File: config.mk
export PLATFORM = asap7
export DESIGN_NAME = cop_irq_ctl
export DESIGN_NICKNAME = d
export VERILOG_FILES = /design/src/rtl/cop_irq_ctl_pkg.sv /design/src/rtl/cop_timer.sv /design/src/rtl/cop_irq_ctl.sv
export SDC_FILE = /design/constraint.sdc
export NUM_CORES = 1
export LEC_CHECK = 0
export BUFFER_PORTS_ARGS = -buffer_cell BUFx2_ASAP7_75t_R
export CAP_MARGIN = 20
export CORE_MARGIN = 1
export CORE_UTILIZATION = 30
export CORNER = BC
export CTS_BUF_LIST = BUFx8_ASAP7_75t_R BUFx16f_ASAP7_75t_R
export DETAILED_ROUTE_END_ITERATION = 8
export GPL_TIMING_DRIVEN = 0
export PLACE_DENSITY = 0.57
export SYNTH_ARGS = -nofsm -noshare
export SYNTH_HDL_FRONTEND = slang
export SYNTH_SLANG_ARGS = --single-unit
export TNS_END_PERCENT = 100
File: constraint.sdc
# times in ps, capacitances in fF
create_clock -name clk -period 330 [get_ports clk]
set_input_delay 33 -clock clk [delete_from_list [all_inputs] [get_ports clk]]
set_output_delay 33 -clock clk [all_outputs]
set_load 0.5 [all_outputs]
File: src/rtl/cop_irq_ctl_pkg.sv
// Shared definitions for the coprocessor interrupt controller slice.
// Bus command codes (dmem_ctl encoding), register word offsets and the
// request FSM state type.
package cop_irq_ctl_pkg;

    // dmem_ctl bus command codes
    localparam logic [3:0] DMEM_NOP = 4'd0;
    localparam logic [3:0] DMEM_LBS = 4'd1;
    localparam logic [3:0] DMEM_LB  = 4'd2;
    localparam logic [3:0] DMEM_LHS = 4'd3;
    localparam logic [3:0] DMEM_LH  = 4'd4;
    localparam logic [3:0] DMEM_LW  = 4'd5;
    localparam logic [3:0] DMEM_SB  = 4'd6;
    localparam logic [3:0] DMEM_SH  = 4'd7;
    localparam logic [3:0] DMEM_SW  = 4'd8;

    // Register word offsets (cop_addr[4:2])
    localparam logic [2:0] OFF_PEND  = 3'd0;
    localparam logic [2:0] OFF_MASK  = 3'd1;
    localparam logic [2:0] OFF_VBASE = 3'd2;
    localparam logic [2:0] OFF_CUR   = 3'd3;
    localparam logic [2:0] OFF_EOI   = 3'd4;
    localparam logic [2:0] OFF_TLOAD = 3'd5;
    localparam logic [2:0] OFF_TCNT  = 3'd6;
    localparam logic [2:0] OFF_TCTL  = 3'd7;

    typedef enum logic [1:0] {
        StIdle = 2'd0,
        StReq  = 2'd1,
        StSvc  = 2'd2
    } irq_state_e;

endpackage

File: src/rtl/cop_timer.sv
// Down-counting timer for the interrupt controller.
// Ports:
//   clk, rst       clock, synchronous active-low reset
//   tload_we_i     write TLOAD (also loads TCNT) with wdata_i
//   tctl_we_i      write TCTL {reload, en} from wdata_i[1:0]
//   wdata_i        bus write data
//   tload_o        TLOAD register
//   tcnt_o         current count
//   tctl_o         {reload, en}
//   fire_o         high on the cycle TCNT goes 1 -> 0
module cop_timer
    import cop_irq_ctl_pkg::*;
(
    input  logic        clk,
    input  logic        rst,
    input  logic        tload_we_i,
    input  logic        tctl_we_i,
    input  logic [31:0] wdata_i,
    output logic [31:0] tload_o,
    output logic [31:0] tcnt_o,
    output logic [1:0]  tctl_o,
    output logic        fire_o
);

    logic [31:0] tload_q, tload_d;
    logic [31:0] tcnt_q, tcnt_d;
    logic        en_q, en_d;
    logic        reload_q, reload_d;

    assign fire_o  = en_q && (tcnt_q == 32'd1);
    assign tload_o = tload_q;
    assign tcnt_o  = tcnt_q;
    assign tctl_o  = {reload_q, en_q};

    always_comb begin
        tload_d  = tload_q;
        tcnt_d   = tcnt_q;
        en_d     = en_q;
        reload_d = reload_q;
        // A zero count with en set stays idle and never fires.
        if (en_q && (tcnt_q != 32'd0)) begin
            if (fire_o) begin
                if (reload_q) begin
                    tcnt_d = tload_q;
                end else begin
                    tcnt_d = 32'd0;
                    en_d   = 1'b0;
                end
            end else begin
                tcnt_d = tcnt_q - 32'd1;
            end
        end
        // Bus writes override the counting update in the same cycle.
        if (tload_we_i) begin
            tload_d = wdata_i;
            tcnt_d  = wdata_i;
        end
        if (tctl_we_i) begin
            en_d     = wdata_i[0];
            reload_d = wdata_i[1];
        end
    end

    always_ff @(posedge clk) begin
        if (!rst) begin
            tload_q  <= 32'd0;
            tcnt_q   <= 32'd0;
            en_q     <= 1'b0;
            reload_q <= 1'b0;
        end else begin
            tload_q  <= tload_d;
            tcnt_q   <= tcnt_d;
            en_q     <= en_d;
            reload_q <= reload_d;
        end
    end

endmodule

File: src/rtl/cop_irq_ctl.sv
// Vectored interrupt controller on the coprocessor bus with one timer as
// source 0 and NSRC-1 rising-edge external sources.
// Ports:
//   clk, rst        clock, synchronous active-low reset
//   pause           pipeline stall: bus ignored, cop_dout_o held
//   cop_addr_i      bus address; cop_data_i write data; cop_mem_ctl_i command
//   cop_dout_o      registered read data, 0 when not addressed
//   ext_irq_i       external interrupt sources 1..NSRC-1
//   irq_o           interrupt request; irq_addr_o its vector
//   iack_i          core acceptance pulse
module cop_irq_ctl
    import cop_irq_ctl_pkg::*;
#(
    parameter logic [31:0] BASE_ADDR = 32'hFFFF_0000,
    parameter int unsigned NSRC      = 8,
    parameter logic [31:0] VEC_RESET = 32'h0000_0050,
    parameter int unsigned VEC_SHIFT = 3
) (
    input  logic            clk,
    input  logic            rst,
    input  logic            pause,
    input  logic [31:0]     cop_addr_i,
    input  logic [31:0]     cop_data_i,
    input  logic [3:0]      cop_mem_ctl_i,
    output logic [31:0]     cop_dout_o,
    input  logic [NSRC-2:0] ext_irq_i,
    output logic            irq_o,
    output logic [31:0]     irq_addr_o,
    input  logic            iack_i
);

    logic            hit, acc, rd_en, wr_en;
    logic [2:0]      off;
    logic            we_pend, we_mask, we_vbase, we_eoi, we_tload, we_tctl;
    logic            unused_addr;

    logic [NSRC-1:0] pend_q, pend_d;
    logic [NSRC-1:0] mask_q, mask_d;
    logic [NSRC-1:0] eligible, set_bits, w1c_bits, ack_clr, idx_oh;
    logic [NSRC-2:0] ext_q;
    logic [31:0]     vbase_q, vbase_d;
    irq_state_e      state_q, state_d;
    logic [4:0]      idx_q, idx_d, win_idx;
    logic            irq_q, irq_d;
    logic [31:0]     irq_addr_q, irq_addr_d;
    logic [31:0]     dout_q, dout_d, rdata, win_vec;

    logic [31:0]     tload, tcnt;
    logic [1:0]      tctl;
    logic            fire;

    // Bus decode
    assign unused_addr = ^cop_addr_i[1:0];
    assign hit   = (cop_addr_i[31:5] == BASE_ADDR[31:5]);
    assign off   = cop_addr_i[4:2];
    assign acc   = hit && !pause;
    assign rd_en = acc && (cop_mem_ctl_i == DMEM_LW);
    assign wr_en = acc && (cop_mem_ctl_i == DMEM_SW);

    assign we_pend  = wr_en && (off == OFF_PEND);
    assign we_mask  = wr_en && (off == OFF_MASK);
    assign we_vbase = wr_en && (off == OFF_VBASE);
    assign we_eoi   = wr_en && (off == OFF_EOI);
    assign we_tload = wr_en && (off == OFF_TLOAD);
    assign we_tctl  = wr_en && (off == OFF_TCTL);

    cop_timer u_timer (
        .clk        (clk),
        .rst        (rst),
        .tload_we_i (we_tload),
        .tctl_we_i  (we_tctl),
        .wdata_i    (cop_data_i),
        .tload_o    (tload),
        .tcnt_o     (tcnt),
        .tctl_o     (tctl),
        .fire_o     (fire)
    );

    // Sources: timer is bit 0, external rising edges above it.
    assign set_bits = {ext_irq_i & ~ext_q, fire};
    assign w1c_bits = we_pend ? cop_data_i[NSRC-1:0] : '0;
    assign eligible = pend_q & mask_q;
    assign idx_oh   = {{(NSRC-1){1'b0}}, 1'b1} << idx_q;

    // Lowest index wins: scan downward so the last hit is the smallest.
    always_comb begin
        win_idx = 5'd0;
        for (int i = int'(NSRC) - 1; i >= 0; i--) begin
            if (eligible[i]) begin
                win_idx = 5'(i);
            end
        end
    end

    assign win_vec = vbase_q + ({27'd0, win_idx} << VEC_SHIFT);

    always_comb begin
        state_d    = state_q;
        idx_d      = idx_q;
        irq_d      = irq_q;
        irq_addr_d = irq_addr_q;
        ack_clr    = '0;
        unique case (state_q)
            StIdle: begin
                if (|eligible) begin
                    state_d    = StReq;
                    idx_d      = win_idx;
                    irq_d      = 1'b1;
                    irq_addr_d = win_vec;
                end
            end
            StReq: begin
                // iack outranks a same-cycle W1C or mask drop of the winner.
                if (iack_i) begin
                    state_d = StSvc;
                    irq_d   = 1'b0;
                    ack_clr = idx_oh;
                end else if (!(|(eligible & idx_oh))) begin
                    state_d = StIdle;
                    irq_d   = 1'b0;
                    idx_d   = 5'd0;
                end
            end
            StSvc: begin
                if (we_eoi) begin
                    state_d = StIdle;
                    idx_d   = 5'd0;
                end
            end
            default: begin
                state_d = StIdle;
                irq_d   = 1'b0;
                idx_d   = 5'd0;
            end
        endcase
    end

    // New edges win over any clear in the same cycle.
    assign pend_d  = (pend_q & ~w1c_bits & ~ack_clr) | set_bits;
    assign mask_d  = we_mask ? cop_data_i[NSRC-1:0] : mask_q;
    assign vbase_d = we_vbase ? cop_data_i : vbase_q;

    always_comb begin
        rdata = 32'd0;
        case (off)
            OFF_PEND:  rdata = 32'(pend_q);
            OFF_MASK:  rdata = 32'(mask_q);
            OFF_VBASE: rdata = vbase_q;
            OFF_CUR:   rdata = {(state_q == StSvc), 26'd0, idx_q};
            OFF_TLOAD: rdata = tload;
            OFF_TCNT:  rdata = tcnt;
            OFF_TCTL:  rdata = {30'd0, tctl};
            default:   rdata = 32'd0;
        endcase
    end

    always_comb begin
        dout_d = dout_q;
        if (!pause) begin
            dout_d = rd_en ? rdata : 32'd0;
        end
    end

    always_ff @(posedge clk) begin
        if (!rst) begin
            pend_q     <= '0;
            mask_q     <= '0;
            ext_q      <= '0;
            vbase_q    <= VEC_RESET;
            state_q    <= StIdle;
            idx_q      <= 5'd0;
            irq_q      <= 1'b0;
            irq_addr_q <= VEC_RESET;
            dout_q     <= 32'd0;
        end else begin
            pend_q     <= pend_d;
            mask_q     <= mask_d;
            ext_q      <= ext_irq_i;
            vbase_q    <= vbase_d;
            state_q    <= state_d;
            idx_q      <= idx_d;
            irq_q      <= irq_d;
            irq_addr_q <= irq_addr_d;
            dout_q     <= dout_d;
        end
    end

    assign cop_dout_o = dout_q;
    assign irq_o      = irq_q;
    assign irq_addr_o = irq_addr_q;

endmodule

File: asap7_excerpts/config.mk
# Excerpt of asap7/config.mk
# A value set with ?= is a default, which the design's own settings replace.
export DONT_USE_CELLS          = *x1p*_ASAP7* *xp*_ASAP7*
export DONT_USE_CELLS          += SDF* ICG*
export IO_PLACER_H             ?= M4
export IO_PLACER_V             ?= M5
export MIN_ROUTING_LAYER       ?= M2
export MIN_CLK_ROUTING_LAYER   ?= M4
export MAX_ROUTING_LAYER       ?= M7
File: asap7_excerpts/tech.lef
# Excerpt of asap7/lef/asap7_tech_1x_201209.lef
LAYER M2
  TYPE ROUTING ;
  DIRECTION HORIZONTAL ;
  WIDTH 0.018 ;
  PITCH 0.045 0.036 ;
END M2
LAYER M3
  TYPE ROUTING ;
  DIRECTION VERTICAL ;
  PITCH 0.036 ;
  WIDTH 0.018 ;
END M3
LAYER M4
  TYPE ROUTING ;
  DIRECTION HORIZONTAL ;
  PITCH 0.048 ;
  WIDTH 0.024 ;
END M4
LAYER M5
  TYPE ROUTING ;
  DIRECTION VERTICAL ;
  PITCH 0.048 ;
  WIDTH 0.024 ;
END M5
LAYER M6
  TYPE ROUTING ;
  DIRECTION HORIZONTAL ;
  PITCH 0.064 ;
  WIDTH 0.032 ;
END M6
LAYER M7
  TYPE ROUTING ;
  DIRECTION VERTICAL ;
  PITCH 0.064 ;
  WIDTH 0.032 ;
  TYPE ROUTING ;
  DIRECTION VERTICAL ;
END M7
# Excerpt of asap7/lef/asap7sc7p5t_28_R_1x_220121a.lef
SITE asap7sc7p5t
  CLASS CORE ;
  SIZE 0.054 BY 0.270 ;
END asap7sc7p5t
File: asap7_excerpts/setRC.tcl
# Excerpt of asap7/setRC.tcl
# kohm/um and fF/um, for estimates until the routed wires are extracted.
set_layer_rc -layer M2 -resistance 4.62311E-02 -capacitance 1.84542E-01
set_layer_rc -layer M3 -resistance 3.63251E-02 -capacitance 1.53955E-01
set_layer_rc -layer M4 -resistance 2.03083E-02 -capacitance 1.89434E-01
set_layer_rc -layer M5 -resistance 1.93005E-02 -capacitance 1.71593E-01
set_layer_rc -layer M6 -resistance 1.18619E-02 -capacitance 1.76146E-01
set_layer_rc -layer M7 -resistance 1.25311E-02 -capacitance 1.47030E-01
set_wire_rc -signal -resistance 3.23151E-02 -capacitance 1.73323E-01
set_wire_rc -clock -resistance 5.13971E-02 -capacitance 1.44549E-01
File: asap7_excerpts/cells.lib
/* Excerpt of the cell library that the flow read, with its values unchanged. Cells: for some kinds
   of gate, the type with the most total area after synthesis. It also covers part of the worst
   setup path after layout. Some of that path's arcs have their delay table, with only the index
   points near the path's slews and loads. Units and nominal conditions, the same in each file, are
   given once. Other cells, attributes and tables are omitted. */
/* asap7/lib/NLDM/asap7sc7p5t_INVBUF_RVT_FF_nldm_220122.lib.gz */
library (asap7sc7p5t_INVBUF_RVT_FF_nldm_211120) {
  delay_model : table_lookup;
  capacitive_load_unit (1,ff);
  leakage_power_unit : "1pW";
  time_unit : "1ps";
  voltage_unit : "1V";
  nom_temperature : 0;
  nom_voltage : 0.77;
  operating_conditions (PVT_0P77V_0C) {
    process : 1;
    temperature : 0;
    voltage : 0.77;
  }
  lu_table_template (delay_template_7x7_x1) {
    variable_1 : input_net_transition;
    variable_2 : total_output_net_capacitance;
  }
  cell (BUFx3_ASAP7_75t_R) {
    area : 0.08748;
    pin (Y) {
      direction : output;
      function : "A";
      max_capacitance : 92.16;
      timing () {
        related_pin : "A";
        timing_sense : positive_unate;
        timing_type : combinational;
        cell_fall (delay_template_7x7_x1) {
          index_1 ("10, 20, 40");
          index_2 ("5.76, 11.52");
          values ( \
            "18.1104, 22.91", \
            "21.196, 26.0084", \
            "26.0286, 30.9357" \
          );
        }
      }
    }
    pin (A) {
      direction : input;
      capacitance : 0.693513;
    }
  }
  cell (INVx1_ASAP7_75t_R) {
    area : 0.04374;
    leakage_power () {
      value : 32.6162;
    }
    pin (Y) {
      direction : output;
      function : "!A";
      max_capacitance : 46.08;
    }
    pin (A) {
      direction : input;
      capacitance : 0.683716;
    }
  }
}
/* asap7/lib/NLDM/asap7sc7p5t_OA_RVT_FF_nldm_211120.lib.gz */
library (asap7sc7p5t_OA_RVT_FF_nldm_211120) {
  lu_table_template (delay_template_7x7_x1) {
    variable_1 : input_net_transition;
    variable_2 : total_output_net_capacitance;
  }
  cell (OA211x2_ASAP7_75t_R) {
    area : 0.11664;
    leakage_power () {
      value : 109.87;
    }
    pin (Y) {
      direction : output;
      function : "(A1 * B * C) + (A2 * B * C)";
      max_capacitance : 92.16;
    }
    pin (A1) {
      direction : input;
      capacitance : 0.541166;
    }
    pin (A2) {
      direction : input;
      capacitance : 0.570419;
    }
    pin (B) {
      direction : input;
      capacitance : 0.437017;
    }
    pin (C) {
      direction : input;
      capacitance : 0.447261;
    }
  }
  cell (OA21x2_ASAP7_75t_R) {
    area : 0.10206;
    pin (Y) {
      direction : output;
      function : "(A1 * B) + (A2 * B)";
      max_capacitance : 92.16;
      timing () {
        related_pin : "A1";
        timing_sense : positive_unate;
        timing_type : combinational;
        cell_rise (delay_template_7x7_x1) {
          index_1 ("5, 10, 20");
          index_2 ("1.44, 2.88");
          values ( \
            "15.7801, 18.3333", \
            "17.2546, 19.8084", \
            "20.0816, 22.6091" \
          );
        }
      }
    }
    pin (A1) {
      direction : input;
      capacitance : 0.618357;
    }
    pin (A2) {
      direction : input;
      capacitance : 0.64849;
    }
    pin (B) {
      direction : input;
      capacitance : 0.636321;
    }
  }
}
/* asap7/lib/NLDM/asap7sc7p5t_SIMPLE_RVT_FF_nldm_211120.lib.gz */
library (asap7sc7p5t_SIMPLE_RVT_FF_nldm_250407) {
  lu_table_template (delay_template_7x7) {
    variable_1 : input_net_transition;
    variable_2 : total_output_net_capacitance;
  }
  cell (AND2x2_ASAP7_75t_R) {
    area : 0.08748;
    cell_leakage_power : 91.3895;
    leakage_power () {
      value : 91.3895;
    }
    pin (Y) {
      direction : output;
      function : "(A * B)";
      max_capacitance : 92.16;
    }
    pin (A) {
      direction : input;
      capacitance : 0.565527;
    }
    pin (B) {
      direction : input;
      capacitance : 0.577011;
    }
  }
  cell (AND3x1_ASAP7_75t_R) {
    area : 0.08748;
    pin (Y) {
      direction : output;
      function : "(A * B * C)";
      max_capacitance : 46.08;
      timing () {
        related_pin : "B";
        timing_sense : positive_unate;
        timing_type : combinational;
        cell_rise (delay_template_7x7) {
          index_1 ("20, 40");
          index_2 ("1.44, 2.88, 5.76");
          values ( \
            "22.1907, 26.653, 34.652", \
            "24.9614, 29.5257, 37.6974" \
          );
        }
      }
    }
    pin (A) {
      direction : input;
      capacitance : 0.653322;
    }
    pin (B) {
      direction : input;
      capacitance : 0.612447;
    }
    pin (C) {
      direction : input;
      capacitance : 0.645417;
    }
  }
  cell (NAND2x1_ASAP7_75t_R) {
    area : 0.08748;
    cell_leakage_power : 73.0228;
    leakage_power () {
      value : 73.0228;
    }
    pin (Y) {
      direction : output;
      function : "(!A) + (!B)";
      max_capacitance : 46.08;
    }
    pin (A) {
      direction : input;
      capacitance : 1.07898;
    }
    pin (B) {
      direction : input;
      capacitance : 1.08055;
    }
  }
  cell (NAND2x2_ASAP7_75t_R) {
    area : 0.1458;
    pin (Y) {
      direction : output;
      function : "(!A) + (!B)";
      max_capacitance : 92.16;
      timing () {
        related_pin : "B";
        timing_sense : negative_unate;
        timing_type : combinational;
        cell_fall (delay_template_7x7) {
          index_1 ("20, 40, 80, 160");
          index_2 ("2.88, 5.76, 11.52");
          values ( \
            "10.1078, 13.9841, 20.1783", \
            "12.4305, 17.5801, 25.558", \
            "14.888, 21.7986, 32.4248", \
            "17.1735, 26.2761, 40.5253" \
          );
        }
      }
    }
    pin (A) {
      direction : input;
      capacitance : 2.09909;
    }
    pin (B) {
      direction : input;
      capacitance : 2.22176;
    }
  }
}
/* asap7/lib/NLDM/asap7sc7p5t_SEQ_RVT_FF_nldm_220123.lib */
library (asap7sc7p5t_SEQ_RVT_FF_nldm_220123) {
  lu_table_template (delay_template_7x7) {
    variable_1 : input_net_transition;
    variable_2 : total_output_net_capacitance;
  }
  cell (DFFHQNx1_ASAP7_75t_R) {
    area : 0.2916;
    leakage_power () {
      value : 150.698;
    }
    pin (QN) {
      direction : output;
      function : "IQN";
      max_capacitance : 46.08;
      timing () {
        related_pin : "CLK";
        timing_sense : non_unate;
        timing_type : rising_edge;
        cell_rise (delay_template_7x7) {
          index_1 ("5, 10, 20, 40");
          index_2 ("2.88, 5.76");
          values ( \
            "42.5329, 51.6495", \
            "44.0722, 53.2093", \
            "46.6707, 55.7888", \
            "50.3807, 59.4977" \
          );
        }
      }
    }
    pin (CLK) {
      direction : input;
      capacitance : 0.52201;
    }
    pin (D) {
      direction : input;
      capacitance : 0.62135;
    }
    ff (IQN,IQNN) {
      clocked_on : "CLK";
      next_state : "!D";
    }
  }
}
After elaboration in Yosys (flattened, before gate mapping):

Cells that the tools add are included.

* add/sub/neg operators: 2
* equal/unequal tests: 19
* shifts and indexed selects: 1
* mux-type cells: 35
* bitwise logic cells: 10
* reduce and logical (&&, ||, !) cells: 25

Operators by type and width (number)
* 32-bit one-hot mux with 7 select lines: 1
* 32-bit two-way mux: 5
* 5-bit two-way mux: 10
* 32-bit by 8-bit adder with 32-bit output: 1
* 8-bit bitwise AND: 4
* 32-bit by 1-bit equality test with 1-bit output, second input constant: 1
* 32-bit nonzero test: 1
* 32-bit by 1-bit subtractor with 32-bit output, second input constant: 1
* 27-bit equality test, second input constant: 1
* 8-bit two-way mux: 3
* 8-bit inverter: 2
* 8-bit OR reduction: 2
* 5-bit one-hot mux with 3 select lines: 1
* 3-bit equality test, second input constant: 4
* 1-bit logical AND: 11
* 3-bit AND reduction: 3
* 2-bit two-way mux: 4
* 2-bit inequality test, second input constant: 4
* 8-bit OR: 1
* 1-bit by 5-bit << shifter with 8-bit output, first input constant: 1
* 7-bit bitwise AND: 1
* 1-bit two-way mux: 7
* 7-bit inverter: 1
* 3-bit by 2-bit equality test with 1-bit output, second input constant: 2
* 17 further kinds: 20

* register bits after elaboration: 193
* bits of input ports: 79
* output and inout bits: 65
* logic and storage cells: 105

Depth between registers and ports, before layout:

* depth after elaboration: 11
* mapped depth: 10
* mapped depth without buffers: 9

Hierarchy:

From an unflattened synthesis, not the netlist that was laid out.

* cell total of the unflattened synthesis: 1423
* area, all modules: 170.324 um2

Modules (own cells, without submodules)
* cop_irq_ctl: instances 1, cells an instance 943, area an instance 111.756 um2, seq. area each 36.450 um2
* cop_timer: instances 1, cells an instance 480, area an instance 58.568 um2, seq. area each 19.246 um2

Least setup slack after synthesis:

No wires, ideal clock.

* kind: flip-flop to flip-flop
* from: register mask_q[0]
* to: register irq_addr_q[13] (netlist: irq_addr_o[13])
* setup time: 15.3 ps
* arrival: 243.8 ps
* required time: 314.7 ps
* setup slack: 70.9 ps
* cell stages (with the launch flop): 10
* buffers on the path: 0
* clock period less this slack: 259.1 ps
* path through: DFFHQNx1 > OR2x2 > OA211x2 > AO22x2 > AND2x2 > FAx1 > MAJx2 > OR5x1 > XOR2x2 > AO22x1

* cells in the longest elaborated chain, start to end: 3
* elaborated cells between the ends (all ways): 5
* those cells by class: add/sub: 1; mux: 1; bitwise: 1; reduce/logical: 2

RTL lines
* start, declared: RTL line cop_irq_ctl.sv:38 `logic [NSRC-1:0] mask_q, mask_d;`
* start signal, assigned: RTL line cop_irq_ctl.sv:177 `mask_q <= mask_d;`
* 8-bit bitwise AND (*): RTL line cop_irq_ctl.sv:82 `assign eligible = pend_q & mask_q;`
* 5-bit two-way mux or 8-bit OR reduction (tied branches): RTL line cop_irq_ctl.sv:89, cop_irq_ctl.sv:105
* 32-bit by 8-bit adder with 32-bit output or 2-bit AND reduction (tied branches)
* end signal, assigned: RTL line cop_irq_ctl.sv:183 `irq_addr_q <= irq_addr_d;`
* end, declared: RTL line cop_irq_ctl.sv:45 `logic [31:0] irq_addr_q, irq_addr_d;`

Every way passes the cells marked *; elsewhere a longest branch is shown, timed or not.
A chain may end at the register's enable or synchronous reset.

Final worst setup path:

* from: register u_timer.tcnt_q[9] (netlist: u_timer.tcnt_o[9])
* to: register u_timer.tcnt_q[10] (netlist: u_timer.tcnt_o[10])

* cells in the longest elaborated chain, start to end: 5
* elaborated cells between the ends (all ways): 9
* those cells by class: add/sub: 1; eq/ne: 1; mux: 3; reduce/logical: 4

RTL lines
* start, declared: RTL line cop_timer.sv:26 `logic [31:0] tcnt_q, tcnt_d;`
* start signal, assigned: RTL line cop_timer.sv:72 `tcnt_q <= tcnt_d;`
* branches (longest 5 deep; another with 32-bit by 1-bit subtractor with 32-bit output)

Parallel ways; which one is timed is not known. The select of a mux whose other input is x is not followed.

Use of the excerpt's cells after synthesis:

Instances and area
* DFFHQNx1: number 191, area 55.696 um2
* OA211x2: number 125, area 14.580 um2
* NAND2x1: number 109, area 9.535 um2
* AND2x2: number 108, area 9.448 um2
* INVx1: number 162, area 7.086 um2
* AND3x1: number 56, area 4.899 um2
* OA21x2: number 48, area 4.899 um2
* BUFx3: number 15, area 1.312 um2
* NAND2x2: number 1, area 0.146 um2
* other types (35): number 521, area 57.343 um2
* total: number 1336, area 164.944 um2

Worst setup path after layout, arc by arc:

Extracted parasitics: loads include the wires, and delays are computed at the effective capacitance, not at the whole load.

* kind: flip-flop to flip-flop
* launch clock arrival: 61.1 ps

Arcs
* DFFHQNx1: arc CLK -> QN, edges rise -> rise, input wire delay 0.0 ps, input slew 12.4 ps, load 4.78 fF, arc delay 50.4 ps
* AND3x1: arc B -> Y, edges rise -> rise, input wire delay 0.7 ps, input slew 38.3 ps, load 1.68 fF, arc delay 25.4 ps
* AND4x1: arc D -> Y, edges rise -> rise, input wire delay 0.2 ps, input slew 15.4 ps, load 0.80 fF, arc delay 23.0 ps
* BUFx2: arc A -> Y, edges rise -> rise, input wire delay 0.1 ps, input slew 11.2 ps, load 7.99 fF, arc delay 23.6 ps
* AND5x1: arc C -> Y, edges rise -> rise, input wire delay 0.8 ps, input slew 28.1 ps, load 7.12 fF, arc delay 48.8 ps
* NAND2x2: arc B -> Y, edges rise -> fall, input wire delay 1.0 ps, input slew 50.8 ps, load 10.59 fF, arc delay 25.0 ps
* BUFx3: arc A -> Y, edges fall -> fall, input wire delay 1.5 ps, input slew 39.3 ps, load 10.74 fF, arc delay 28.9 ps
* OA211x2: arc A2 -> Y, edges fall -> fall, input wire delay 1.2 ps, input slew 24.1 ps, load 1.18 fF, arc delay 27.2 ps
* AOI211x1: arc C -> Y, edges fall -> rise, input wire delay 0.1 ps, input slew 10.6 ps, load 0.74 fF, arc delay 10.1 ps
* OA21x2: arc A1 -> Y, edges rise -> rise, input wire delay 0.1 ps, input slew 16.5 ps, load 0.76 fF, arc delay 17.9 ps

* arrival: 347.2 ps
* required time: 381.4 ps
* setup slack: 34.2 ps

==> summary.md <==
| Metric | Value |
|---|---|
| Run status | finished clean |
| Actual slew at the worst max-slew pin | between 70 and 80 ps |
| Worst slew margin | 78.05% |
| Pre-antenna DRT Iters | 4 |
| Core Region | 542.9 sq um |
| Setup TNS | 0 ps |
| Vias | 14,121 |
| LEAKAGE | 130.4 nW |
| Clock-pin slew on the worst setup and hold paths | around 12 ps |
| Synth-to-layout area growth | 16.23% |
| Netlist Area Pre-Place | 164.9 sq um |
| Hold Buf Count CTS | 48 |
| Period utilization | 89.65% |
| Main flop type after synthesis | DFFHQNx1 |
| CTS buffer count | 17 |
| CP max FO | 10 |
| Post-synthesis sequential area ratio | 33.77% |
| Die Span Y | 25.45 um |
| Htree depth | 4 |
| Peak Freq | 3.380 GHz |
| Crit path time final | ~300 ps |
| # rows | 86 |
| Share of cells above drive strength 1 | 43.06% |
| Clock sink total | 191 |
| Max Slew Vio Count | 0 |
| DRT antenna net count | 0 |
| Largest net degree at the start of global routing | 18 |
| CP arrival | 347 ps |
| # diodes | 0 |
| Max clock buf depth | 2 |
| Filler cell count | ~2,600 |
| Root Driver | BUFx8 |
| Starting Density | 30.38% |
| Power Density | 10,620 mW/mm^2 |
| Number of gates resized after cts | 0 |
| Post-CTS setup buffer count | 0 |
| Hold Crit Class | in -> reg |
| Final Hold Vio Count | 0 |
| Via density | 8.172 |
| GPL Wtd Cong | 0.5984 |
| Drt first-iter violations | around 400 |
| Routed WL per cell | ~3 um |
| Final Setup Violations | 0 |
| Die area | 647.6 sq um |
| Total power draw | 2.037 mW |
| Mean Syn Cell Area | around 0.12 sq um |
| RSZ-0062 raised after global routing | no |
| Yosys cell types | 44 |
| TritonCTS clock tree | done |
| Commonest cells after routing, fill and taps aside | BUFx2 (270), DFFHQNx1 (191), INVx1 (162) |
| Gr usage total | 9.733% |
| Setup crit start kind | flop |
| WL final | roughly 5.3 mm |
| Vias in the first global route | 12,477 |
| Worst-Skew Late Latency | around 63 ps |
| DP HPWL | between 4 and 5 mm |
| Clock Skews | 5.974 ps |
| DRC viols | 0 |
| #FFs+latches synth | ~190 |
| Max_cap viols | 0 |
| Final nets | between 1,500 and 2,000 |
| Port buffer count | 140 |
| Global-route wire length before repair | 7.600 mm |
| GRT Residual Overflow | 0 |
| Req. time, crit path | roughly 380 ps |
| Synth Warn # | 1 |
| Async SR Flop Fraction | 0% |
| CP Capture Type | flop |
| Most common cell after layout, fill and taps aside | BUFx2 |
| Syn Inst Count | 1,336 |
| Io pins | ~140 |
| Maximum vdd drop | 5.614 mV |
| Die Span X | about 25 um |
| Crit Path Class | reg -> reg |
| Mapped Nets | 1,416 |
flip-flops by register name, summed over array words and instances, names as in the netlist:
register,cells
u_timer.en_q,1
irq_addr_o,32
pend_q,8
state_q,2
irq_o,1
vbase_q,32
mask_q,8
u_timer.reload_q,1
ext_q,7
u_timer.tcnt_o,32
u_timer.tload_o,32
cop_dout_o,32
idx_q,3
cells in the mapped netlist, types with 2 or more instances:
cell type,n,share of area (%)
AND5x1,13,0.92
OAI22x1,29,2.6
BUFx6f,6,0.53
AO22x1,9,0.72
XNOR2x2,14,1.4
BUFx3,15,0.80
OA22x2,4,0.35
NOR2x1,33,1.8
AND2x2,108,5.7
OR4x1,21,1.3
OAI21x1,10,0.71
AND4x2,2,0.14
OA211x2,125,8.8
NAND3x1,4,0.39
AOI21x1,15,1.1
AO211x2,2,0.28
NAND2x1,109,5.8
OA33x2,2,0.18
BUFx2,82,3.6
XOR2x2,13,1.3
OR5x1,7,0.50
OR2x2,15,0.80
AO21x1,63,3.3
AND5x2,3,0.53
BUFx4f,3,0.21
AO32x1,54,3.8
AND3x1,56,3.0
NOR3x1,2,0.19
DFFHQNx1,191,34
OR3x1,39,2.1
AO221x1,15,1.3
OA21x2,48,3.0
AOI211x1,15,1.6
OA31x2,2,0.27
INVx1,162,4.3
AND4x1,37,2.3
routing by layer:
metal | routed length [um] | global-route usage (%) | vias to the layer above
M1 | - | - | 5186
M3 | 2543 | 19.41 | 971
M4 | 530 | 3.161 | 112
M6 | 0 | 0 | 0
M2 | 2119 | 22.95 | 7850
M5 | 118 | 1.734 | 2
M7 | 0 | 0 | -
worst max-delay path, cell delays in order (launching register included):
cell and delay [ps]:
DFFHQNx1 50, AND3x1 25, AND4x1 23, BUFx2 24, AND5x1 49, NAND2x2 25, BUFx3 29, OA211x2 27
AOI211x1 10, OA21x2 18
final cells by class:
type | instances | area, sq um | area share (%)
Multi-Input combinational cell | 877 | 93.65 | 48.85
Sequential cell | 191 | 55.70 | 29.05
Timing Repair Buffer | 188 | 13.71 | 7.149
Buffer | 106 | 8.515 | 4.441
Inverter | 162 | 7.086 | 3.696
Clock buffer | 22 | 6.619 | 3.453
Tap cell | 172 | 5.016 | 2.616
Clock inverter | 10 | 1.429 | 0.7453
through the flow:
| step | cells | hold slack, ps | utilization (%) | cell area (sq um) | worst slack [ps] |
|---|---|---|---|---|---|
| after CTS | 1728 | 1.014 | 35.31 | 191.7 | 39.27 |
| final | 1728 | 5.368 | 35.31 | 191.7 | 34.15 |
| after detailed placement | 1648 | 37.79 | 33.18 | 180.2 | 37.70 |
| after global placement | 1648 | 37.56 | 33.18 | 180.2 | 38.50 |
| after floorplan | 1336 | 35.95 | - | 164.9 | 70.88 |
| after global routing | 1728 | 2.004 | 35.31 | 191.7 | 29.65 |
power by group:
part / total, mW / switching (mW) / internal, mW
Combinational: 0.147 / 0.0855 / 0.0613
Sequential: 0.885 / 0.00677 / 0.878
Clock: 1.00 / 0.411 / 0.594
Total: 2.04 / 0.503 / 1.53
worst paths after layout:
kind | start | end | slack (ps) | cells past startpoint
worst max-delay path | u_timer.tcnt_o[9] | u_timer.tcnt_o[10] | 34 | 9
worst min-delay path | cop_data_i[24] | u_timer.tload_o[24] | 5 | 3
worst max register to register | u_timer.tcnt_o[9] | u_timer.tcnt_o[10] | 34 | 9
worst min register to register | ext_q[4] | pend_q[5] | 38 | 1
cell families after synthesis:
kind of cell | Yosys count | share of synthesized area (%)
buffers and inverters | 268 | 9.458
DFF | 191 | 33.77
AOI/OAI and AO/OA | 396 | 28.33
adders and majority gates | 2 | 0.2033
xor gates and xnor gates | 27 | 2.625
and+or+nand+nor | 452 | 25.62
Power figures use the tool's default switching activity.
